### config.mk
export PLATFORM = asap7
export DESIGN_NAME = delta_pe_lanes
export DESIGN_NICKNAME = d
export VERILOG_FILES = /design/src/rtl/delta_pe_lanes.sv
export SDC_FILE = /design/constraint.sdc
export NUM_CORES = 1
export LEC_CHECK = 0
export BUFFER_PORTS_ARGS = -buffer_cell BUFx2_ASAP7_75t_R
export CAP_MARGIN = 15
export CORE_MARGIN = 1
export CORE_UTILIZATION = 60
export CORNER = TC
export CTS_BUF_LIST = BUFx8_ASAP7_75t_R BUFx16f_ASAP7_75t_R
export DETAILED_ROUTE_END_ITERATION = 16
export PLACE_DENSITY = 0.87
export SYNTH_ARGS = -nofsm -noshare
export SYNTH_HDL_FRONTEND = slang
export SYNTH_SLANG_ARGS = --single-unit
### constraint.sdc
# times in ps, capacitances in fF
create_clock -name clock -period 894 [get_ports clock]
set_input_delay 44.7 -clock clock [delete_from_list [all_inputs] [get_ports clock]]
set_output_delay 44.7 -clock clock [all_outputs]
set_load 1 [all_outputs]
### src/rtl/delta_pe_lanes.sv
// Multi-lane multiply / shift-accumulate processing element with a shared activation.
// Stage 1 registers one term per lane, stage 2 accumulates; results are held until taken.
module delta_pe_lanes #(
    parameter int unsigned BIN_LEN     = 8,
    parameter int unsigned DELTA_LEN   = 3,
    parameter int unsigned OUT_BIN_LEN = 24,
    parameter int unsigned LANES       = 4,
    parameter int unsigned SATURATE    = 1
) (
    input  logic                         clock,
    input  logic                         reset,
    input  logic                         enable,
    input  logic                         in_valid,
    output logic                         in_ready,
    input  logic                         in_mode,
    input  logic                         in_last,
    input  logic [BIN_LEN-1:0]           input_val,
    input  logic [LANES*BIN_LEN-1:0]     weight_val,
    input  logic [LANES*DELTA_LEN-1:0]   delta_val,
    output logic                         out_valid,
    input  logic                         out_ready,
    output logic [LANES*OUT_BIN_LEN-1:0] w_val,
    output logic [LANES-1:0]             ovf,
    output logic [15:0]                  beat_count
);

    localparam int unsigned PW = 2 * BIN_LEN;
    localparam int unsigned OW = OUT_BIN_LEN;
    localparam logic [OW-1:0] SatMax = {1'b0, {(OW-1){1'b1}}};
    localparam logic [OW-1:0] SatMin = {1'b1, {(OW-1){1'b0}}};

    typedef enum logic [1:0] {StAccum, StDrain, StHold} state_e;

    state_e      state_q;
    logic        term_v_q;
    logic        out_valid_q;
    logic [15:0] cnt_q;
    logic        accept;
    logic        clear_grp;

    assign in_ready   = enable & (state_q == StAccum);
    assign accept     = in_valid & in_ready;
    assign clear_grp  = (state_q == StHold) & out_ready;
    assign out_valid  = out_valid_q;
    assign beat_count = cnt_q;

    // DRAIN waits until stage 1 is empty, so the final term has been summed before HOLD.
    always_ff @(posedge clock) begin
        if (reset) begin
            state_q     <= StAccum;
            term_v_q    <= 1'b0;
            out_valid_q <= 1'b0;
            cnt_q       <= 16'd0;
        end else if (enable) begin
            term_v_q <= accept;
            case (state_q)
                StAccum: begin
                    if (accept) begin
                        if (cnt_q != 16'hFFFF) cnt_q <= cnt_q + 16'd1;
                        if (in_last) state_q <= StDrain;
                    end
                end
                StDrain: begin
                    if (!term_v_q) begin
                        state_q     <= StHold;
                        out_valid_q <= 1'b1;
                    end
                end
                StHold: begin
                    if (out_ready) begin
                        state_q     <= StAccum;
                        out_valid_q <= 1'b0;
                        cnt_q       <= 16'd0;
                    end
                end
                default: state_q <= StAccum;
            endcase
        end
    end

    for (genvar i = 0; i < LANES; i++) begin : g_lane
        logic signed [PW-1:0] prod;
        logic        [OW-1:0] x_ext;
        logic        [OW-1:0] term_c;
        logic        [OW-1:0] term_q;
        logic        [OW-1:0] acc_q;
        logic        [OW-1:0] acc_next;
        logic        [OW:0]   sum;
        logic                 lane_ovf;
        logic                 ovf_q;

        assign prod   = $signed(input_val) * $signed(weight_val[i*BIN_LEN +: BIN_LEN]);
        assign x_ext  = OW'($signed(input_val));
        assign term_c = in_mode ? OW'(prod)
                                : (x_ext << delta_val[i*DELTA_LEN +: DELTA_LEN]);

        // One guard bit: signed overflow shows up as the top two bits disagreeing.
        assign sum      = {acc_q[OW-1], acc_q} + {term_q[OW-1], term_q};
        assign lane_ovf = sum[OW] ^ sum[OW-1];

        always_comb begin
            acc_next = sum[OW-1:0];
            if (lane_ovf && (SATURATE != 0)) acc_next = sum[OW] ? SatMin : SatMax;
        end

        always_ff @(posedge clock) begin
            if (reset) begin
                term_q <= '0;
                acc_q  <= '0;
                ovf_q  <= 1'b0;
            end else if (enable) begin
                if (accept) term_q <= term_c;
                if (clear_grp) begin
                    acc_q <= '0;
                    ovf_q <= 1'b0;
                end else if (term_v_q) begin
                    acc_q <= acc_next;
                    ovf_q <= ovf_q | lane_ovf;
                end
            end
        end

        assign w_val[i*OW +: OW] = acc_q;
        assign ovf[i]            = ovf_q;
    end

endmodule
==> parameters.txt, run 1 <==
Parameter                              Value

Outcome
  Status    complete, no violations

STA
  Worst Tran Pin Value    228 ps
  FMAX    1160 MHz
  Final worst-path cycle share    96.8%
  Final hold violation count    0
  Max-slew headroom    28.9%
  Setup repair after global routing missed its margin    false
  Summed negative setup slack over all endpoints    0 ps
  Post-layout minimum cycle time    865 ps
  Post-Route Skew    11.2 ps
  Max-slew violation count    0
  Finish-stage setup viols    0

Synthesis
  Post-synthesis simple-gate area fraction    22.7%
  Fraction of the mapped netlist area in compound gates    25.1%
  Sequential element share of the synthesized area    14.9%
  Adder-cell share of the synthesized area    13.7%
  Synth warnings    1
  Number of library cell types mapped by synthesis    41
  Mean Syn Cell Area    0.116 sq um
  Leading register cell type out of synthesis    DFFHQNx1_ASAP7_75t_R
  Number of synthesized register bits    184
  Xor-xnor portion of the synthesized cell area    13.6%
  Syn nets    3355
  Share of synthesized flip-flops with an asynchronous set or reset    0%
  Number of instances in the synthesized netlist    3111
  Syn Std Cell Area    361 sq um
  Largest family of logic cells by synthesized area    compound AO/OA/AOI/OAI gates

Clock tree
  Clock-pin slew of the registers on the worst-case setup and hold paths    15 ps
  CTS Root Buffer Type    BUFx8_ASAP7_75t_R
  Post-CTS setup-driven buffer insertion count    2
  Bufs on Longest Clock Path    2
  Number of clock buffers inserted by TritonCTS    17
  Clock tree from TritonCTS    built
  Depth of the CTS H-tree    4
  Total of hold buffers inserted after clock tree synthesis    0
  Insertion delay of the later-clocked pin in the worst-skew pair    85 ps
  Post-CTS Resized    0
  Sink count of the clock tree    184

Pwr
  Clock share of power    17.4%
  Static leakage    326 nW
  Relative contribution of sequential cells to total power    18.6%
  IR Drop Worst-Case VDD    0.00219 V
  Part of the power in combinational logic    64.0%
  Internal Power    0.971 mW
  Switching share of total power    39.0%
  Total power density per cell area    4260 nW/um^2
  Switching power    0.622 mW

Floorplanning
  Die width    26.5 um
  Die area    704 sq um
  Initial core utilization    60.7%
  Height of the die    26.5 um
  I/O pin count    177
  Cell Rows    90
  Floorplan Core Area    594 sq um

Critical path
  Critical path peak fanout    14
  Critical path data required time    962 ps
  Combined buffer and inverter count along the critical path    4
  Critical path arrival    933 ps
  Crit end category    flip-flop
  Max stage delay on crit path    89 ps
  Type of the worst setup path    reg -> reg
  Slowest stage cell on the critical path    FAx1_ASAP7_75t_R
  Worst R2R Path Depth    25
  WP depth    25
  Critical Path Start Type    flip-flop
  Top cell by count, worst path    MAJx2_ASAP7_75t_R
  Dominant delay contributor by cell family on the critical path    adder cells

Placement
  Port bufs    176
  Final HPWL from detailed placement    5700 um
  Final weighted congestion in routability-driven placement    0.592
  Total cell area at the placement stage    365 sq um

Global routing
  Number of global-route vias before repair    24.0k
  Wire length of the first global-routing pass    12000 um
  GRT Resource Usage Total    12.7%
  Gr ovfl total    0
  Maximum number of pins on one net before global-route repair    95

Cells and area
  Share of cells above drive strength 1    43.7%
  Fill cells    3001
  Final cell area excluding filler cells    374 sq um
  Layout area overhead    3.60%
  Net count, final    3358
  Leading cell types in the layout, fill and taps excluded    INVx1_ASAP7_75t_R, AND2x2_ASAP7_75t_R, XNOR2x2_ASAP7_75t_R
  End-of-flow core utilization    62.9%
  Antenna diode instance count    0
  Most common cell after layout, fill and taps aside    INVx1_ASAP7_75t_R

Route
  Wire length on M3    3570 um
  Residual antenna-violating net count after detailed routing    0
  Length of routed M4 wiring    997 um
  Detailed Route WL    7470 um
  M2 routed wirelength after detailed routing    2750 um
  Iteration-0 DRC Markers    707
  DR WL/cell    2.26 um
  Count of vias placed by the detailed router    26.8k
  Vias per std cell    8.11
  Drt first pass iters    6
  Total DRC errors in the routed layout    0

Job
  Count of maximum capacitance violations    0

Min path
  Min-Delay Path Class    in -> reg
  Worst hold path depth    3
==> registers in the layout, indices dropped and copies added (netlist names) <==
signal,count
g_lane.acc_q,96
out_valid,1
state_q,2
term_v_q,1
g_lane.ovf_q,4
beat_count,16
g_lane.term_q,64
==> worst paths after layout <==
check                       from             endpoint  slack (ps)
max          g_lane[0].term_q[0]  g_lane[0].acc_q[22]          29
min                       enable            out_valid          14
max reg2reg  g_lane[0].term_q[0]  g_lane[0].acc_q[22]          29
min reg2reg      g_lane[2].ovf_q      g_lane[2].ovf_q          54
==> kinds of logic after synthesis <==
kind of cell,Yosys count
simple gates,905
compound gates,773
buf+inv,667
xor+xnor,307
fa+ha+maj,275
flops,184
==> area by class of cell <==
type | count | area [sq um] | area share [%]
tap | 180 | 5.25 | 1.40
inverter | 445 | 19.5 | 5.21
sequential | 184 | 53.7 | 14.3
clock buffer | 24 | 6.97 | 1.86
multi-input combinational | 2260 | 272 | 72.6
timing repair buffer | 206 | 15.7 | 4.19
clock inverter | 8 | 1.40 | 0.374
==> synth_stat cells, types with 6 or more instances <==
cell	n	area, sq um
AOI21x1_ASAP7_75t_R	45	5.25
AND3x1_ASAP7_75t_R	82	7.17
AND5x1_ASAP7_75t_R	10	1.17
XOR2x2_ASAP7_75t_R	98	15.7
OA222x2_ASAP7_75t_R	11	1.92
OA21x2_ASAP7_75t_R	171	17.5
FAx1_ASAP7_75t_R	185	37.8
AO32x1_ASAP7_75t_R	6	0.700
OAI22x1_ASAP7_75t_R	21	3.06
AND2x2_ASAP7_75t_R	309	27.0
BUFx2_ASAP7_75t_R	220	16.0
AND4x1_ASAP7_75t_R	36	3.67
NAND3x1_ASAP7_75t_R	9	1.44
OA22x2_ASAP7_75t_R	24	3.50
OAI21x1_ASAP7_75t_R	63	7.35
OA211x2_ASAP7_75t_R	116	13.5
OA221x2_ASAP7_75t_R	10	2.33
AO221x1_ASAP7_75t_R	35	5.10
AOI211x1_ASAP7_75t_R	23	4.02
INVx1_ASAP7_75t_R	445	19.5
OR2x2_ASAP7_75t_R	64	5.60
DFFHQNx1_ASAP7_75t_R	184	53.7
AO31x2_ASAP7_75t_R	6	1.40
MAJx2_ASAP7_75t_R	90	11.8
NOR3x1_ASAP7_75t_R	8	1.28
OR4x1_ASAP7_75t_R	14	1.43
NOR2x1_ASAP7_75t_R	109	9.54
OA31x2_ASAP7_75t_R	14	3.06
AO22x1_ASAP7_75t_R	18	2.36
AO21x1_ASAP7_75t_R	197	17.2
AOI221x1_ASAP7_75t_R	6	1.22
XNOR2x2_ASAP7_75t_R	209	33.5
OR3x1_ASAP7_75t_R	69	6.04
OR5x1_ASAP7_75t_R	18	2.10
NAND2x1_ASAP7_75t_R	176	15.4
==> power groups by stage <==
stage	clock [mW]	sequential, mW	combinational, mW
global route	0.285	0.298	1.06
CTS	0.278	0.297	1.02
detailed placement	0	0.304	1.02
floorplan	0	0.291	0.931
finish	0.277	0.297	1.02
global placement	0	0.303	1.00
==> layer usage <==
metal | share of wire, % | track usage, %
M7 | 0 | 0
M4 | 13 | 3.13
M3 | 48 | 24.9
M6 | 0 | 0
M2 | 37 | 31.6
M5 | 2.1 | 2.20
==> stage by stage <==
step	worst slack, ps	instances	power, mW	hold slack, ps
finish	28.6	3307	1.59	14.3
global placement	-16.3	3273	1.31	53.5
global route	3.89	3307	1.65	12.8
detailed placement	-27.9	3273	1.32	54.7
floorplan	36.0	3111	1.22	51.9
CTS	36.9	3307	1.59	10.3
==> tightest hold or removal path: stages <==
cell	delay (ps)
BUFx2_ASAP7_75t_R	27
AO21x1_ASAP7_75t_R	24
AOI21x1_ASAP7_75t_R	9
(Power assumes the default switching activity.)
==> run 2, diff against run 1 <==
BUFFER_PORTS_ARGS = unset   (was -buffer_cell BUFx2_ASAP7_75t_R)
DONT_BUFFER_PORTS = 1   (was unset)
PLACE_DENSITY = 0.84   (was 0.87)
==> run 2 against run 1 <==
Clock power shrank 2%. Sequential power barely moved. Sequential share of layout area is 0.55 points higher. Count of clock-buffer cells in the layout is 2 lower. Critical endpoint is now g_lane[0].acc_q[13]. Power shrank 2.1%.
==> parameters.txt, run 2 (synthesis results as in run 1) <==
Parameter                              Value

STA
  Max-slew headroom    30.2%
  Post-layout minimum cycle time    872 ps
  Final hold violation count    0
  Max-slew violation count    0
  Worst Tran Pin Value    223 ps
  Final worst-path cycle share    97.5%
  Setup repair after global routing missed its margin    false
  Post-Route Skew    12.4 ps
  Smallest hold slack    1.22 ps
  FMAX    1150 MHz
  Finish-stage setup viols    0
  Summed negative setup slack over all endpoints    0 ps
  Least setup slack across all paths after layout    22.5 ps

Job
  Count of maximum capacitance violations    0

Critical path
  Critical path data required time    965 ps
  Crit end category    flip-flop
  Type of the worst setup path    reg -> reg
  Worst setup path end    g_lane[0].acc_q[13]
  Critical path arrival    942 ps
  Worst R2R Path Depth    26
  Critical register-to-register path endpoint    g_lane[0].acc_q[13]
  FF-to-FF setup slack    22 ps
  Critical Path Start Type    flip-flop
  Launch instance of the worst register-to-register path    g_lane[0].acc_q[0]
  CP startpoint    g_lane[0].acc_q[0]
  Critical path peak fanout    10

Cells and area
  Antenna diode instance count    0
  Leading cell types in the layout, fill and taps excluded    INVx1_ASAP7_75t_R, AND2x2_ASAP7_75t_R, XNOR2x2_ASAP7_75t_R
  Multi-input gate area in the final layout    272 sq um
  Layout area overhead    -0.250%
  Share of cells above drive strength 1    40.2%
  Register with the highest flop count    g_lane.acc_q
  Flip-flop count of the largest register, all copies and words added    96
  Area taken by flip-flops and latches    53.7 sq um
  End-of-flow core utilization    60.6%
  Final cell area excluding filler cells    360 sq um
  Most common cell after layout, fill and taps aside    INVx1_ASAP7_75t_R
  Net count, final    3174
  Fill cells    2844

Clock tree
  Insertion delay of the later-clocked pin in the worst-skew pair    89 ps
  Sink count of the clock tree    184
  Number of clock buffers inserted by TritonCTS    17
  CTS Root Buffer Type    BUFx8_ASAP7_75t_R
  Clock tree from TritonCTS    built
  Bufs on Longest Clock Path    2
  Clock-pin slew of the registers on the worst-case setup and hold paths    17 ps
  Depth of the CTS H-tree    4

Floorplanning
  Die width    26.5 um
  Die area    704 sq um
  Height of the die    26.5 um
  Initial core utilization    60.7%
  I/O pin count    177
  Cell Rows    90
  Floorplan Core Area    594 sq um

Route
  M2 routed wirelength after detailed routing    2620 um
  Detailed Route WL    7900 um
  Total DRC errors in the routed layout    0
  Drt first pass iters    4
  Wire length on M3    3960 um
  Vias per std cell    8.56
  Iteration-0 DRC Markers    708
  Residual antenna-violating net count after detailed routing    0
  Count of vias placed by the detailed router    26.7k
  DR WL/cell    2.53 um
  Length of routed M4 wiring    1130 um

Placement
  Port bufs    0
  Post-Place Worst Slack    22.5 ps
  Final weighted congestion in routability-driven placement    0.595
  Final HPWL from detailed placement    5850 um
  Total cell area at the placement stage    351 sq um

Min path
  Min-Delay Path Class    in -> reg

Global routing
  Number of global-route vias before repair    24.2k
  Wire length of the first global-routing pass    12400 um
  GRT Resource Usage Total    13.3%
  Gr ovfl total    0
  Maximum number of pins on one net before global-route repair    72

Pwr
  Total power density per cell area    4330 nW/um^2
  IR Drop Worst-Case VDD    0.00186 V
  Static leakage    306 nW

Outcome
  Status    complete, no violations
run 2: cell count changes in the layout (fill, tap and decap cells not counted), sizes merged:
| cell | delta |
|---|---|
| INV | +2 |
| BUF | -186 |
run 2: area by class of cell:
type | count | share of cell area [%]
multi-input combinational | 2260 | 75.4
sequential | 184 | 14.9
timing repair buffer | 22 | 0.547
inverter | 445 | 5.42
tap | 180 | 1.46
clock buffer | 22 | 1.84
clock inverter | 10 | 0.425
run 2: worst max-delay path: stages (launching register included):
cell and delay, ps:
DFFHQNx1_ASAP7_75t_R 65, OR2x2_ASAP7_75t_R 33, INVx1_ASAP7_75t_R 15, FAx1_ASAP7_75t_R 31, MAJx2_ASAP7_75t_R 38, MAJx2_ASAP7_75t_R 30, OA21x2_ASAP7_75t_R 20, OA222x2_ASAP7_75t_R 30
OA22x2_ASAP7_75t_R 28, INVx1_ASAP7_75t_R 11, MAJx2_ASAP7_75t_R 24, MAJx2_ASAP7_75t_R 25, FAx1_ASAP7_75t_R 22, MAJx2_ASAP7_75t_R 36, OA221x2_ASAP7_75t_R 35, OA222x2_ASAP7_75t_R 31
OR2x2_ASAP7_75t_R 33, OR5x1_ASAP7_75t_R 56, OA21x2_ASAP7_75t_R 30, AOI21x1_ASAP7_75t_R 17, FAx1_ASAP7_75t_R 89, BUFx3_ASAP7_75t_R 36, AOI21x1_ASAP7_75t_R 15, BUFx6f_ASAP7_75t_R 30
AO21x1_ASAP7_75t_R 25, OA21x2_ASAP7_75t_R 25, OA21x2_ASAP7_75t_R 23
run 2: worst min-delay path by stage:
stage	startpoint	endpoint	slack [ps]	cells after the start
finish	delta_val[5]	g_lane[1].term_q[6]	1	4
global route	delta_val[5]	g_lane[1].term_q[6]	1	4
CTS	enable	state_q[1]	0.06	3
detailed placement	g_lane[0].ovf_q	g_lane[0].ovf_q	54	1
global placement	g_lane[0].ovf_q	g_lane[0].ovf_q	54	1
floorplan	g_lane[0].ovf_q	g_lane[0].ovf_q	52	1
run 2: power breakdown:
part           internal (mW)  switching, mW  total [mW]
logic                  0.524          0.466       0.990
registers              0.269         0.0284       0.297
clock network          0.162          0.109       0.272
run 2: stage by stage:
| step | total power [mW] | std cells |
|---|---|---|
| after detailed placement | 1.29 | 3081 |
| final | 1.56 | 3123 |
| after CTS | 1.56 | 3118 |
| after floorplan | 1.22 | 3111 |
| after global placement | 1.27 | 3081 |
| after global routing | 1.61 | 3123 |
run 2: metal layers:
layer  up-vias  part of all wire, %  GRT usage [%]
M7           -                    0              0
M6           2                0.063              0
M5           6                  2.3           2.26
M4         165                   14           4.07
M3        2040                   50           27.7
M2       15000                   33           30.5
M1        9545                    -              -
run 2: repair_timing:
action                                  in CTS  in global routing
endpoints found under the setup margin       0                 20
endpoints found under the hold margin       58                  4
hold buffers                                 5                  3
setup buffers                                0                  2
==> run 3, diff against run 2 <==
BUFFER_PORTS_ARGS = -buffer_cell BUFx2_ASAP7_75t_R   (was unset)
DONT_BUFFER_PORTS = unset   (was 1)
PLACE_DENSITY = unset   (was 0.84)
PLACE_DENSITY_LB_ADDON = 0.05   (was unset)
==> run 3 against run 2 <==
Flip-flop and latch count did not move. Wire length rose by 0.48%. Die area unchanged. Cell count is 6.0% higher. Combinational power rose by 4%. Core utilization increased by 2.2 points. Count of clock-buffer cells in the layout unchanged.
==> parameters.txt, run 3 (synthesis results as in run 1) <==
Parameter                              Value

Pwr
  Total power density per cell area    4260 nW/um^2
  IR Drop Worst-Case VDD    0.00185 V
  Static leakage    326 nW
  Power consumption    1.59 mW

Global routing
  Maximum number of pins on one net before global-route repair    72
  GRT Resource Usage Total    13.4%
  Number of global-route vias before repair    24.3k
  Gr ovfl total    0
  Wire length of the first global-routing pass    12500 um

Clock tree
  Clock-pin slew of the registers on the worst-case setup and hold paths    14 ps
  Depth of the CTS H-tree    4
  Insertion delay of the later-clocked pin in the worst-skew pair    83 ps
  CTS Root Buffer Type    BUFx8_ASAP7_75t_R
  Clock tree from TritonCTS    built
  Bufs on Longest Clock Path    2
  Sink count of the clock tree    184
  Number of clock buffers inserted by TritonCTS    17
  Total of hold buffers inserted after clock tree synthesis    0

Cells and area
  Share of cells above drive strength 1    43.8%
  Register with the highest flop count    g_lane.acc_q
  Net count, final    3363
  Leading cell types in the layout, fill and taps excluded    INVx1_ASAP7_75t_R, AND2x2_ASAP7_75t_R, XNOR2x2_ASAP7_75t_R
  Layout area overhead    3.44%
  Antenna diode instance count    0
  Most common cell after layout, fill and taps aside    INVx1_ASAP7_75t_R
  Flip-flop count of the largest register, all copies and words added    96
  End-of-flow core utilization    62.8%

Placement
  Port bufs    176
  Final HPWL from detailed placement    6070 um
  Final weighted congestion in routability-driven placement    0.584
  Post-Place Worst Slack    23.7 ps

STA
  Post-layout minimum cycle time    867 ps
  Post-Route Skew    8.88 ps
  Least setup slack across all paths after layout    27.2 ps
  FMAX    1150 MHz
  Final worst-path cycle share    97.0%
  Setup repair after global routing missed its margin    false
  Smallest hold slack    14.7 ps
  Max-slew headroom    21.1%
  Max-slew violation count    0
  Final hold violation count    0
  Summed negative setup slack over all endpoints    0 ps
  Worst Tran Pin Value    253 ps
  Finish-stage setup viols    0

Floorplanning
  Floorplan Core Area    594 sq um
  Initial core utilization    60.7%
  Cell Rows    90
  Height of the die    26.5 um
  Die width    26.5 um
  Die area    704 sq um
  I/O pin count    177

Route
  DR WL/cell    2.40 um
  Total DRC errors in the routed layout    0
  Count of vias placed by the detailed router    26.7k
  Residual antenna-violating net count after detailed routing    0
  Detailed Route WL    7940 um
  Iteration-0 DRC Markers    810
  Drt first pass iters    6
  Vias per std cell    8.08

Outcome
  Status    complete, no violations

Critical path
  FF-to-FF setup slack    27 ps
  Dominant delay contributor by cell family on the critical path    adder cells
  Top cell by count, worst path    MAJx2_ASAP7_75t_R
  Critical path peak fanout    14
  Critical Path Start Type    flip-flop
  Max stage delay on crit path    66 ps
  Type of the worst setup path    reg -> reg
  Combined buffer and inverter count along the critical path    4
  Critical path arrival    930 ps
  Slowest stage cell on the critical path    DFFHQNx1_ASAP7_75t_R
  Critical path data required time    958 ps
  Crit end category    flip-flop

Job
  Count of maximum capacitance violations    0

Min path
  Min-Delay Path Class    in -> reg
-- run 3: layout make-up --
type                            count  area, sq um
Tap cell                          180         5.25
Inverter                          445         19.5
Clock inverter                      9        0.919
Multi-Input combinational cell   2260          272
Sequential cell                   184         53.7
Timing Repair Buffer              211         16.1
Fill cell                        3312          221
Clock buffer                       22         6.47
-- run 3: worst register-to-register path, stage delays in order (launching register included) --
cell and delay [ps]:
DFFHQNx1_ASAP7_75t_R 66, OR2x2_ASAP7_75t_R 34, INVx1_ASAP7_75t_R 14, FAx1_ASAP7_75t_R 27, MAJx2_ASAP7_75t_R 36, MAJx2_ASAP7_75t_R 30
OA21x2_ASAP7_75t_R 20, OA222x2_ASAP7_75t_R 30, OA22x2_ASAP7_75t_R 28, INVx1_ASAP7_75t_R 11, MAJx2_ASAP7_75t_R 24, MAJx2_ASAP7_75t_R 25
FAx1_ASAP7_75t_R 23, MAJx2_ASAP7_75t_R 37, OA221x2_ASAP7_75t_R 35, OA222x2_ASAP7_75t_R 31, OR2x2_ASAP7_75t_R 33, OR5x1_ASAP7_75t_R 56
OA21x2_ASAP7_75t_R 29, AOI21x1_ASAP7_75t_R 18, FAx1_ASAP7_75t_R 44, BUFx3_ASAP7_75t_R 31, OR2x2_ASAP7_75t_R 35, OR2x2_ASAP7_75t_R 32
INVx1_ASAP7_75t_R 51, OA31x2_ASAP7_75t_R 53
-- run 3: metal layers --
layer,track usage (%),wire (um),share of wire (%),up-vias
M4,2.08,792,10,136
M2,33.7,3120,39,15100
M1,-,-,-,9922
M5,2.32,163,2.1,0
M7,0,0,0,-
M3,26.8,3860,49,1564
M6,0,0,0,0
-- run 3: metrics by stage --
stage | cells | instance area, sq um
after floorplan | 3111 | 361
after global placement | 3277 | 366
after detailed placement | 3277 | 366
after CTS | 3308 | 373
after global routing | 3311 | 373
final | 3311 | 373
-- run 3: what timing repair did --
action                                  CTS  global route
hold endpoints to repair                  0             0
endpoints found under the setup margin    0             1
setup buffers                             0             3
resized for setup                         0             0
-- run 3: final timing paths --
| path | depth (start not counted) | from | endpoint |
|---|---|---|---|
| max | 25 | g_lane[0].acc_q[0] | g_lane[0].acc_q[22] |
| max reg2reg | 25 | g_lane[0].acc_q[0] | g_lane[0].acc_q[22] |
| min | 3 | enable | out_valid |
| min reg2reg | 1 | g_lane[3].ovf_q | g_lane[3].ovf_q |
-- run 3: where the power goes --
group	leakage, nW	total (mW)	internal (mW)	switching [mW]
Sequential	40.7	0.296	0.269	0.0272
Clock	10.9	0.262	0.157	0.105
Combinational	274	1.03	0.539	0.492
